### config.mk
export PLATFORM = ihp-sg13g2
export DESIGN_NAME = life_ctrl_flat
export DESIGN_NICKNAME = d
export VERILOG_FILES = /design/src/rtl/life_ctrl_if.sv /design/src/rtl/life_ctrl.sv /design/src/flat_wrapper.sv
export SDC_FILE = /design/constraint.sdc
export NUM_CORES = 1
export LEC_CHECK = 0
export ABC_AREA = 1
export ABC_CLOCK_PERIOD_IN_PS = 3170
export BUFFER_PORTS_ARGS = -buffer_cell sg13g2_buf_2
export CAP_MARGIN = 20
export CORE_MARGIN = 20
export CORE_UTILIZATION = 47
export CTS_BUF_LIST = sg13g2_buf_4 sg13g2_buf_8 sg13g2_buf_16
export DETAILED_ROUTE_END_ITERATION = 16
export GPL_TIMING_DRIVEN = 0
export PLACE_DENSITY_LB_ADDON = 0.1
export SYNTH_ARGS = -nofsm -noshare
export SYNTH_HDL_FRONTEND = slang
export SYNTH_SLANG_ARGS = --single-unit
### constraint.sdc
create_clock -name clk -period 3.17 [get_ports clk]
set_input_delay 0.1585 -clock clk [delete_from_list [all_inputs] [get_ports clk]]
set_output_delay 0.1585 -clock clk [all_outputs]
set_load 0.005 [all_outputs]
### src/rtl/life_ctrl_if.sv
// Command/status bundle between a host and the life_ctrl generation controller.
// Commands are single-cycle requests sampled on every rising edge; there is no ready signal.
// The controller reports acceptance only through state, busy and the arr_en/arr_rst strobes.
interface life_ctrl_if #(
    parameter int PERIOD_W = 16,
    parameter int GEN_W    = 16
);
    logic                cmd_load;
    logic                cmd_run;
    logic                cmd_stop;
    logic                cmd_step;
    logic [PERIOD_W-1:0] period;
    logic [GEN_W-1:0]    max_gen;
    logic                all_dead;
    logic                arr_rst;
    logic                arr_en;
    logic [GEN_W-1:0]    gen_count;
    logic [2:0]          state;
    logic                busy;
    logic                done;
    logic                extinct;

    modport master (
        output cmd_load, cmd_run, cmd_stop, cmd_step, period, max_gen, all_dead,
        input  arr_rst, arr_en, gen_count, state, busy, done, extinct
    );

    modport slave (
        input  cmd_load, cmd_run, cmd_stop, cmd_step, period, max_gen, all_dead,
        output arr_rst, arr_en, gen_count, state, busy, done, extinct
    );
endinterface

### src/rtl/life_ctrl.sv
// Sequencer for a Game-of-Life cell array: seed load, single step, timed free-run,
// and halting on a generation limit or on extinction of every cell.
module life_ctrl #(
    parameter int PERIOD_W = 16,
    parameter int GEN_W    = 16,
    parameter int LOAD_CYC = 2
) (
    input  logic         clk,
    input  logic         rst_n,
    life_ctrl_if.slave   bus
);
    localparam logic [2:0] S_IDLE   = 3'd0;
    localparam logic [2:0] S_LOAD   = 3'd1;
    localparam logic [2:0] S_PAUSED = 3'd2;
    localparam logic [2:0] S_RUN    = 3'd3;
    localparam logic [2:0] S_HALTED = 3'd4;

    logic [2:0]          state_q, state_d;
    logic                arr_rst_q, arr_rst_d;
    logic                arr_en_q, arr_en_d;
    logic                chk_q, chk_d;
    logic [GEN_W-1:0]    gen_count_q, gen_count_d;
    logic                done_q, done_d;
    logic                extinct_q, extinct_d;
    logic                busy_q, busy_d;
    logic [PERIOD_W-1:0] timer_q, timer_d;
    logic [3:0]          load_cnt_q, load_cnt_d;

    logic [PERIOD_W-1:0] interval;
    logic                dead_hit;
    logic                max_hit;
    logic                halt_hit;

    // Intervals below 2 would put arr_en in back-to-back cycles, colliding with the check cycle.
    assign interval = (bus.period < PERIOD_W'(2)) ? PERIOD_W'(2) : bus.period;

    // chk_q marks the cycle right after an arr_en pulse, when all_dead and the limit are judged.
    assign dead_hit = chk_q && bus.all_dead;
    assign max_hit  = chk_q && (bus.max_gen != '0) && (gen_count_q == bus.max_gen);
    assign halt_hit = dead_hit || max_hit;

    always_comb begin
        state_d     = state_q;
        arr_rst_d   = 1'b0;
        arr_en_d    = 1'b0;
        chk_d       = arr_en_q;
        gen_count_d = gen_count_q;
        done_d      = done_q;
        extinct_d   = extinct_q;
        timer_d     = timer_q;
        load_cnt_d  = load_cnt_q;

        if (arr_en_q && (gen_count_q != '1)) begin
            gen_count_d = gen_count_q + GEN_W'(1);
        end

        if (bus.cmd_load) begin
            state_d     = S_LOAD;
            arr_rst_d   = 1'b1;
            load_cnt_d  = 4'(LOAD_CYC - 1);
            gen_count_d = '0;
            done_d      = 1'b0;
            extinct_d   = 1'b0;
            chk_d       = 1'b0;
            timer_d     = '0;
        end else begin
            case (state_q)
                S_IDLE: ;
                S_LOAD: begin
                    if (load_cnt_q == 4'd0) begin
                        state_d = S_PAUSED;
                    end else begin
                        arr_rst_d  = 1'b1;
                        load_cnt_d = load_cnt_q - 4'd1;
                    end
                end
                S_PAUSED: begin
                    if (halt_hit) begin
                        state_d   = S_HALTED;
                        done_d    = max_hit;
                        extinct_d = dead_hit;
                    end else if (bus.cmd_stop) begin
                        state_d = S_PAUSED;
                    end else if (bus.cmd_run) begin
                        state_d = S_RUN;
                        timer_d = interval;
                    end else if (bus.cmd_step && !arr_en_q && !chk_q) begin
                        arr_en_d = 1'b1;
                    end
                end
                S_RUN: begin
                    if (halt_hit) begin
                        state_d   = S_HALTED;
                        done_d    = max_hit;
                        extinct_d = dead_hit;
                    end else if (bus.cmd_stop) begin
                        state_d = S_PAUSED;
                    end else if (timer_q <= PERIOD_W'(1)) begin
                        arr_en_d = 1'b1;
                        timer_d  = interval;
                    end else begin
                        timer_d = timer_q - PERIOD_W'(1);
                    end
                end
                S_HALTED: ;
                default: state_d = S_IDLE;
            endcase
        end

        busy_d = (state_d == S_LOAD) || (state_d == S_RUN);
    end

    always_ff @(posedge clk or negedge rst_n) begin
        if (!rst_n) begin
            state_q     <= S_IDLE;
            arr_rst_q   <= 1'b1;
            arr_en_q    <= 1'b0;
            chk_q       <= 1'b0;
            gen_count_q <= '0;
            done_q      <= 1'b0;
            extinct_q   <= 1'b0;
            busy_q      <= 1'b0;
            timer_q     <= '0;
            load_cnt_q  <= 4'd0;
        end else begin
            state_q     <= state_d;
            arr_rst_q   <= arr_rst_d;
            arr_en_q    <= arr_en_d;
            chk_q       <= chk_d;
            gen_count_q <= gen_count_d;
            done_q      <= done_d;
            extinct_q   <= extinct_d;
            busy_q      <= busy_d;
            timer_q     <= timer_d;
            load_cnt_q  <= load_cnt_d;
        end
    end

    assign bus.state     = state_q;
    assign bus.arr_rst   = arr_rst_q;
    assign bus.arr_en    = arr_en_q;
    assign bus.gen_count = gen_count_q;
    assign bus.busy      = busy_q;
    assign bus.done      = done_q;
    assign bus.extinct   = extinct_q;
endmodule

### src/flat_wrapper.sv
// flat-port wrapper written by rule: the top's interface ports become plain ports
module life_ctrl_flat 
#(
    parameter int PERIOD_W = 16,
    parameter int GEN_W    = 16,
    parameter int LOAD_CYC = 2
)
  (clk, rst_n, bus_cmd_load, bus_cmd_run, bus_cmd_stop, bus_cmd_step, bus_period, bus_max_gen, bus_all_dead, bus_arr_rst, bus_arr_en, bus_gen_count, bus_state, bus_busy, bus_done, bus_extinct);
  life_ctrl_if #(.PERIOD_W(PERIOD_W), .GEN_W(GEN_W)) bus_i ();
  input  logic clk;
  input  logic rst_n;
  input wire logic [$bits(bus_i.cmd_load)-1:0] bus_cmd_load;
  input wire logic [$bits(bus_i.cmd_run)-1:0] bus_cmd_run;
  input wire logic [$bits(bus_i.cmd_stop)-1:0] bus_cmd_stop;
  input wire logic [$bits(bus_i.cmd_step)-1:0] bus_cmd_step;
  input wire logic [$bits(bus_i.period)-1:0] bus_period;
  input wire logic [$bits(bus_i.max_gen)-1:0] bus_max_gen;
  input wire logic [$bits(bus_i.all_dead)-1:0] bus_all_dead;
  output wire logic [$bits(bus_i.arr_rst)-1:0] bus_arr_rst;
  output wire logic [$bits(bus_i.arr_en)-1:0] bus_arr_en;
  output wire logic [$bits(bus_i.gen_count)-1:0] bus_gen_count;
  output wire logic [$bits(bus_i.state)-1:0] bus_state;
  output wire logic [$bits(bus_i.busy)-1:0] bus_busy;
  output wire logic [$bits(bus_i.done)-1:0] bus_done;
  output wire logic [$bits(bus_i.extinct)-1:0] bus_extinct;
  assign bus_i.cmd_load = bus_cmd_load;
  assign bus_i.cmd_run = bus_cmd_run;
  assign bus_i.cmd_stop = bus_cmd_stop;
  assign bus_i.cmd_step = bus_cmd_step;
  assign bus_i.period = bus_period;
  assign bus_i.max_gen = bus_max_gen;
  assign bus_i.all_dead = bus_all_dead;
  assign bus_arr_rst = bus_i.arr_rst;
  assign bus_arr_en = bus_i.arr_en;
  assign bus_gen_count = bus_i.gen_count;
  assign bus_state = bus_i.state;
  assign bus_busy = bus_i.busy;
  assign bus_done = bus_i.done;
  assign bus_extinct = bus_i.extinct;
  life_ctrl #(.PERIOD_W(PERIOD_W), .GEN_W(GEN_W), .LOAD_CYC(LOAD_CYC)) u_core (.clk(clk), .rst_n(rst_n), .bus(bus_i));
endmodule
==> reports/qor.csv, run 1 <==
metric,value,unit
max_freq,483,MHz
cts_tree,done,
nets,532,
rrSetupSlack,1100,ps
place_inst,482,
grtUsageTotal,7.46,%
setup-tns-final,0,ps
vias,2907,
critical_path_required,3280,ps
dpl.hpwl,9.31,mm
synth_largest_area_cell,dfrbpq_1,
drive_gt1_share,18.4,%
r2r_end,u_core.bus.gen_count[7]$_DFFE_PN0P_,
place_congestion,0.539,
syn_avg_cell_area,12.8,µm²
synth.distinct_cells,27,
r2r_start,u_core.bus.gen_count[2]$_DFFE_PN0P_,
cap_violations,0,
final-seq-area,2160,µm²
synth_top_area_share,41.8,%
clock_path_buffers,2,
ioPinCount,63,
fin_cells,495,
yosysSeqAreaShare,41.8,%
ctsResizeCount,0,
final_cell_mix,"nand2_1, buf_2, inv_1",
fin_ws,1100,ps
peakVddDrop,5.19,mV
dpl_worst_slack,1130,ps
path_class,reg2reg,
mostFrequentLayoutCell,nand2_1,
rsz0062_at_grt,false,
grt_pass1_wl,18.2,mm
multi_input_area,2590,µm²
post-cts-setup-buffer-count,0,
worst_slew_pin_slew,386,ps
hp-class,in2reg,
cts_max_level,3,
final_cell_area,5990,µm²
synthCells,403,
avgViaCountPerCell,5.87,
ys_warn_count,1,
worst-r2r-cell-count,13,
start_kind,flop,
wl_per_cell,23.0,µm
synthMuxAreaShare,0,%
leakage,306,nW
yosys-top-cells-area,"dfrbpq_1, nand2_1, inv_1",
fin_crit,2070,ps
grt_overflow,0,
hold_violations,0,
drcViolationCount,0,
areaGrowthSynthToFinish,16.2,%
synth_xor_area_share,2.25,%
cts_made_buffers,9,
std_cell_rows,27,
drtAntennaViolNets,0,
slew_viol_final,0,
post_dp_cell_area,5840,µm²
dieArea,21000,µm²
clkSlewWorstSetupHoldPaths,50,ps
setup_violations,0,
ys_ff_latch,44,
finClkSkew,5.34,ps
ctsHoldBuffers,0,
relSlewSlack,84.6,%
wl,11.4,mm
min_to,u_core.bus.arr_en$_DFF_PN0_,
min_from,bus_cmd_stop,
tap_cells,0,
cts-root-buf,buf_4,
antenna_found_initial,0,
portBuffers,61,
end_kind,flop,
yosys.area_share.simple,39.3,%
crit_fanout,8,
synth_compound_area_share,8.72,%
netlist_area,5160,µm²
synth_comb_area_leader,simple AND/OR/NAND/NOR gates,
firstDrtPassIters,4,
power_density,254,nW/µm²
timing.final.crit_share,65.3,%
total_power,1.52,mW
cts.sinks,44,
worstPathArrival,2180,ps
clk_latency,230,ps
status,"finished, final reports clean",
start_util,48.5,%
drv_fanout,0,
die_w,145,µm
die_y,145,µm
drtIter0Drc,119,
core-area,10600,µm²
syn_nets,442,
grt_pass1_vias,2937,
final.fill_count,650,
worstHoldPathCells,4,
n_antenna_cell,0,
grt_max_degree,9,
[area by class of cell]
cell class / count / share of cell area [%]
multi-input combinational: 293 / 43.3
sequential: 44 / 36.0
timing repair buffer: 79 / 11.4
inverter: 54 / 4.90
clock buffer: 9 / 2.18
buffer: 12 / 1.91
clock inverter: 4 / 0.363
[registers in the layout (all words and copies together) (netlist names)]
name / flops
u_core.bus.gen_count: 16
u_core.load_cnt_q: 4
u_core.chk_q: 1
u_core.timer_q: 16
u_core.bus.done: 1
u_core.bus.arr_rst: 1
u_core.bus.state: 3
u_core.bus.extinct: 1
u_core.bus.arr_en: 1
[how the worst max path moves through the flow]
stage | slack (ps) | startpoint | depth (start not counted) | endpoint
2_1_floorplan | 1700 | u_core.bus.gen_count[0]$_DFFE_PN0P_ | 12 | u_core.bus.gen_count[4]$_DFFE_PN0P_
3_3_place_gp | 1370 | u_core.bus.gen_count[1]$_DFFE_PN0P_ | 12 | u_core.bus.gen_count[7]$_DFFE_PN0P_
3_5_place_dp | 1130 | u_core.bus.gen_count[1]$_DFFE_PN0P_ | 13 | u_core.bus.gen_count[6]$_DFFE_PN0P_
4_1_cts | 1090 | u_core.bus.gen_count[2]$_DFFE_PN0P_ | 13 | u_core.bus.gen_count[7]$_DFFE_PN0P_
5_1_grt | 900 | u_core.bus.gen_count[1]$_DFFE_PN0P_ | 13 | u_core.bus.gen_count[7]$_DFFE_PN0P_
6_report | 1100 | u_core.bus.gen_count[2]$_DFFE_PN0P_ | 13 | u_core.bus.gen_count[7]$_DFFE_PN0P_
[kinds of logic after synthesis]
logic type / after synthesis
xor+xnor: 8
buf+inv: 66
compound gates: 47
flops: 44
simple gates: 238
[synth_stat cells]
cell type	n
a21o_1	2
a21oi_1	24
a221oi_1	1
a22oi_1	6
and2_1	2
buf_1	8
buf_2	2
buf_4	1
buf_8	1
dfrbpq_1	44
inv_1	54
nand2_1	85
nand2_2	13
nand2b_1	9
nand3_1	29
nand3b_1	2
nand4_1	9
nor2_1	40
nor2_2	1
nor2b_1	7
nor3_1	24
nor3_2	3
nor4_1	13
o21ai_1	14
or2_1	1
xnor2_1	5
xor2_1	3
[routing by layer]
| metal | track usage, % | wire [µm] |
|---|---|---|
| Metal4 | 0 | 283 |
| Metal3 | 12.0 | 5150 |
| Metal5 | 0 | 0 |
| Metal2 | 18.6 | 5940 |
[report_power, final]
group,switching [mW],internal (mW)
Clock,0.128,0.108
Sequential,0.0376,0.845
Combinational,0.249,0.157
[metrics by stage]
stage	util, %	hold WS [ps]
2_1_floorplan	-	254
4_1_cts	56.4	156
3_5_place_dp	54.9	271
3_3_place_gp	53.7	265
6_report	56.4	169
5_1_grt	56.4	154
[worst max-delay path, cell delays in order, from the launching register on]
cell      delay [ps]
dfrbpq_1         260
inv_1             80
nor3_2           170
nand4_1          210
nor3_2           150
nand4_1          210
nor3_2           140
nand3_1          100
buf_4            100
nand2_2           70
buf_8            100
buf_1            230
nand2_2           80
nand2_1           40
(Power assumes the default switching activity.)
==> run 2: changes to the inputs <==
ABC_CLOCK_PERIOD_IN_PS = 2100   (was 3170)
clock period = 2.1 ns   (was 3.17 ns; I/O delays follow)
==> run 2 against run 1 <==
  * Worst setup slack worse by 890 ps
  * Die area stayed put
  * Critical path depth is 1 higher
  * Critical endpoint unchanged
  * Largest cell class unchanged
  * Highest routed layer unchanged
==> reports/qor.csv, run 2 (synthesis results as in run 1) <==
metric,value,unit
status,"finished, final reports clean",
peakVddDrop,7.84,mV
areaGrowthSynthToFinish,16.9,%
drtAntennaViolNets,0,
die_y,145,µm
fin_ws,209,ps
dpl.hpwl,9.31,mm
setup_violations,0,
p_int,1.68,mW
hp-class,in2reg,
die_w,145,µm
total_power,2.31,mW
critical_path_required,2210,ps
leakage,304,nW
n_antenna_cell,0,
drcViolationCount,0,
clock_path_buffers,2,
p_sw,0.628,mW
fin_crit,1890,ps
portBuffers,61,
std_cell_rows,27,
max_freq,529,MHz
grt_overflow,0,
cts.sinks,44,
crit_fanout,8,
post_dp_cell_area,5840,µm²
ioPinCount,63,
worstPathArrival,2000,ps
clkSlewWorstSetupHoldPaths,50,ps
final_cell_area,6030,µm²
grtUsageTotal,7.46,%
cts_max_level,3,
wl_metal3,5.16,mm
cap_violations,0,
slew_viol_final,0,
switching_share,27.2,%
multi_input_area,2590,µm²
utilization,56.7,%
rsz0062_at_grt,false,
seq_power_share,57.8,%
place_inst,482,
cts_made_buffers,9,
drv_fanout,0,
finClkSkew,5.21,ps
power_density,383,nW/µm²
grt_max_degree,9,
rrSetupSlack,210,ps
vias,2907,
core-area,10600,µm²
hold_ws,116,ps
mostFrequentLayoutCell,nand2_1,
antenna_found_initial,0,
firstDrtPassIters,4,
combPwrFrac,26.8,%
start_kind,flop,
cts_tree,done,
relSlewSlack,86.9,%
metal2Wirelength,5.97,mm
final-seq-area,2160,µm²
drtIter0Drc,117,
timing.final.crit_share,90.1,%
setup-tns-final,0,ps
clk_latency,230,ps
path_class,reg2reg,
wl,11.4,mm
final_cell_mix,"nand2_1, buf_2, inv_1",
dpl_worst_slack,57.5,ps
hold_violations,0,
worst_slew_pin_slew,329,ps
start_util,48.5,%
cts-root-buf,buf_4,
wl_metal4,271,µm
p_clk_share,15.5,%
nets,536,
avgViaCountPerCell,5.83,
grt_pass1_wl,18.2,mm
drive_gt1_share,18.6,%
tap_cells,0,
final.fill_count,652,
place_congestion,0.539,
wl_per_cell,22.8,µm
fin_cells,499,
end_kind,flop,
grt_pass1_vias,2937,
dieArea,21000,µm²
[run 2: cell types whose count changed in the layout (fill, tap and decap cells not counted), sizes merged]
cell | before | now
buf | 100 | 104
[run 2: area by class of cell]
cell class / count / share of cell area, %
repair buffers: 83 / 11.9
clock buffers: 9 / 2.17
flip-flops and latches: 44 / 35.8
multi-input cells: 293 / 43.0
inverters: 54 / 4.88
clock inverters: 4 / 0.361
plain buffers: 12 / 1.90
[run 2: metal layers]
metal   vias up  part of all wire [%]  global-route usage, %
Metal4        0                   2.4                      0
Metal5        -                     0                      0
Metal1     1541                     -                      -
Metal2     1311                    52                   18.6
Metal3       55                    45                   12.0
[run 2: path summary, 6_finish.rpt]
check / from / endpoint / depth (start not counted)
worst max register to register: u_core.bus.gen_count[1]$_DFFE_PN0P_ / u_core.bus.gen_count[7]$_DFFE_PN0P_ / 14
worst max-delay path: u_core.bus.gen_count[1]$_DFFE_PN0P_ / u_core.bus.gen_count[7]$_DFFE_PN0P_ / 14
min in group asynchronous: rst_n / u_core.timer_q[8]$_DFFE_PN0P_ / 2
max in group asynchronous: rst_n / u_core.timer_q[7]$_DFFE_PN0P_ / 3
worst min-delay path: bus_cmd_stop / u_core.bus.arr_en$_DFF_PN0_ / 4
worst min register to register: u_core.load_cnt_q[3]$_DFFE_PN0P_ / u_core.load_cnt_q[3]$_DFFE_PN0P_ / 2
[run 2: power groups by stage]
| stage | Combinational (mW) | Clock [mW] | Sequential, mW |
|---|---|---|---|
| global route | 0.692 | 0.400 | 1.34 |
| detailed placement | 0.608 | 0 | 1.35 |
| finish | 0.618 | 0.356 | 1.33 |
| global placement | 0.583 | 0 | 1.35 |
| CTS | 0.609 | 0.368 | 1.33 |
| floorplan | 0.424 | 0 | 1.33 |
[run 2: worst max-delay path, stage by stage, from the launching register on]
cell	delay, ps
dfrbpq_1	260
nand2_2	100
nor3_2	150
nand4_1	190
nor3_2	140
nand4_1	110
buf_2	110
nor3_2	100
nand3_1	90
buf_4	100
nand2_2	70
buf_8	100
buf_2	150
nand2_2	60
nand2_1	40
[run 2: timing repair]
item	4_1_cts	5_1_grt
hold buffers	0	0
endpoints found under the setup margin	0	16
setup buffers	0	4
resized for setup	0	1
==> run 3: changes to the inputs <==
PLACE_DENSITY = 0.79   (was not set)
PLACE_DENSITY_LB_ADDON = not set   (was 0.1)
RECOVER_POWER = 25   (was not set)
==> run 3 against run 2 <==
  * Clock power increased by 2%
  * Clock-buffer cell count unchanged
  * Flip-flop and latch count unchanged
  * Clock skew increased by 3.2 ps
  * Critical path depth unchanged
  * Critical endpoint is now u_core.bus.gen_count[12]$_DFFE_PN0P_
  * Largest power group unchanged
==> reports/qor.csv, run 3 (synthesis results as in run 1) <==
metric,value,unit
std_cell_rows,27,
rsz0062_at_grt,false,
rrSetupSlack,190,ps
clkSlewWorstSetupHoldPaths,50,ps
cap_violations,0,
wl_per_cell,22.9,µm
max_freq,525,MHz
grt_pass1_wl,17.9,mm
wl,11.4,mm
worst-r2r-cell-count,14,
drtIter0Drc,183,
firstDrtPassIters,6,
drtAntennaViolNets,0,
power_density,386,nW/µm²
relSlewSlack,85.3,%
min_to,u_core.bus.arr_en$_DFF_PN0_,
start_kind,flop,
grt_overflow,0,
place_congestion,0.539,
end_kind,flop,
dpl.hpwl,9.25,mm
hold_violations,0,
final_cell_area,6000,µm²
nets,533,
cts_max_level,3,
timing.final.crit_share,90.7,%
post_dp_cell_area,5840,µm²
n_antenna_cell,0,
crit_fanout,8,
cts.sinks,44,
peakVddDrop,10.5,mV
grt_max_degree,9,
grtUsageTotal,7.39,%
slew_viol_final,0,
final_cell_mix,"nand2_1, buf_2, inv_1",
worstPathArrival,2020,ps
die_y,145,µm
finClkSkew,8.39,ps
cts_tree,done,
vias,2962,
tap_cells,0,
start_util,48.5,%
hp-class,in2reg,
setup_violations,0,
fin_crit,1910,ps
antenna_found_initial,0,
drive_gt1_share,18.5,%
core-area,10600,µm²
worst_slew_pin_slew,368,ps
die_w,145,µm
r2r_start,u_core.bus.gen_count[1]$_DFFE_PN0P_,
r2r_end,u_core.bus.gen_count[12]$_DFFE_PN0P_,
leakage,307,nW
status,"finished, final reports clean",
cts-root-buf,buf_4,
dieArea,21000,µm²
avgViaCountPerCell,5.97,
ioPinCount,63,
critical_path_required,2210,ps
clk_latency,240,ps
areaGrowthSynthToFinish,16.4,%
drcViolationCount,0,
min_from,bus_cmd_stop,
mostFrequentLayoutCell,nand2_1,
setup-tns-final,0,ps
cts_made_buffers,9,
worstHoldPathCells,4,
drv_fanout,0,
portBuffers,61,
path_class,reg2reg,
grt_pass1_vias,2916,
clock_path_buffers,2,
[run 3: changes by cell type in the layout (fill, tap and decap cells not counted), sizes merged]
cell,before,now
buf,104,101
[run 3: area by class of cell]
| class | count | area (µm²) |
|---|---|---|
| timing repair buffer | 80 | 693 |
| inverter | 54 | 294 |
| multi-input combinational | 293 | 2590 |
| clock inverter | 4 | 21.8 |
| fill | 651 | 4630 |
| sequential | 44 | 2160 |
| clock buffer | 9 | 131 |
| buffer | 12 | 114 |
[run 3: worst max-delay path by stage]
stage / cells after the start / end / slack (ps) / startpoint
after detailed placement: 13 / u_core.bus.gen_count[8]$_DFFE_PN0P_ / 90 / u_core.bus.gen_count[2]$_DFFE_PN0P_
final: 14 / u_core.bus.gen_count[12]$_DFFE_PN0P_ / 190 / u_core.bus.gen_count[1]$_DFFE_PN0P_
after global routing: 14 / u_core.bus.gen_count[14]$_DFFE_PN0P_ / 20 / u_core.bus.gen_count[2]$_DFFE_PN0P_
after global placement: 12 / u_core.timer_q[14]$_DFFE_PN0P_ / 350 / u_core.bus.gen_count[10]$_DFFE_PN0P_
after floorplan: 12 / u_core.bus.gen_count[4]$_DFFE_PN0P_ / 630 / u_core.bus.gen_count[0]$_DFFE_PN0P_
after CTS: 13 / u_core.bus.gen_count[14]$_DFFE_PN0P_ / 60 / u_core.bus.gen_count[2]$_DFFE_PN0P_
[run 3: metal layers]
layer   routed length (µm)  track usage [%]  up-vias
Metal1                   -                -     1536
Metal2                6010             18.9     1341
Metal3                4910             11.4       83
Metal4                 439            0.220        2
Metal5                   7                0        -
[run 3: worst max-delay path: stages (launching register included)]
cell and delay, ps:
dfrbpq_1 260, nand2_2 100, nor3_2 150, nand4_1 130
buf_2 120, nor3_2 100, nand4_1 180, nor3_2 120
nand3_1 90, buf_4 100, nand2_2 70, buf_8 90
buf_2 160, nand2_2 60, nand2_1 40
[run 3: what timing repair did]
action | CTS | global route
hold buffers | 0 | 0
setup buffers | 0 | 1
setup endpoints to repair | 0 | 8
resized for setup | 0 | 1
[run 3: through the flow]
step | hold WS, ps | setup slack [ps] | util [%] | power [mW] | cells
final | 93.1 | 194 | 56.5 | 2.32 | 496
after global routing | 76.2 | 18.8 | 56.5 | 2.44 | 496
after CTS | 79.1 | 60.4 | 56.4 | 2.32 | 495
after detailed placement | 278 | 90.4 | 54.9 | 1.96 | 482
after global placement | 264 | 352 | 53.7 | 1.92 | 464
after floorplan | 202 | 631 | - | 1.76 | 403
[run 3: power breakdown]
part           switching [mW]  internal [mW]
Combinational           0.383          0.237
Clock                   0.198          0.163
Sequential             0.0591           1.28
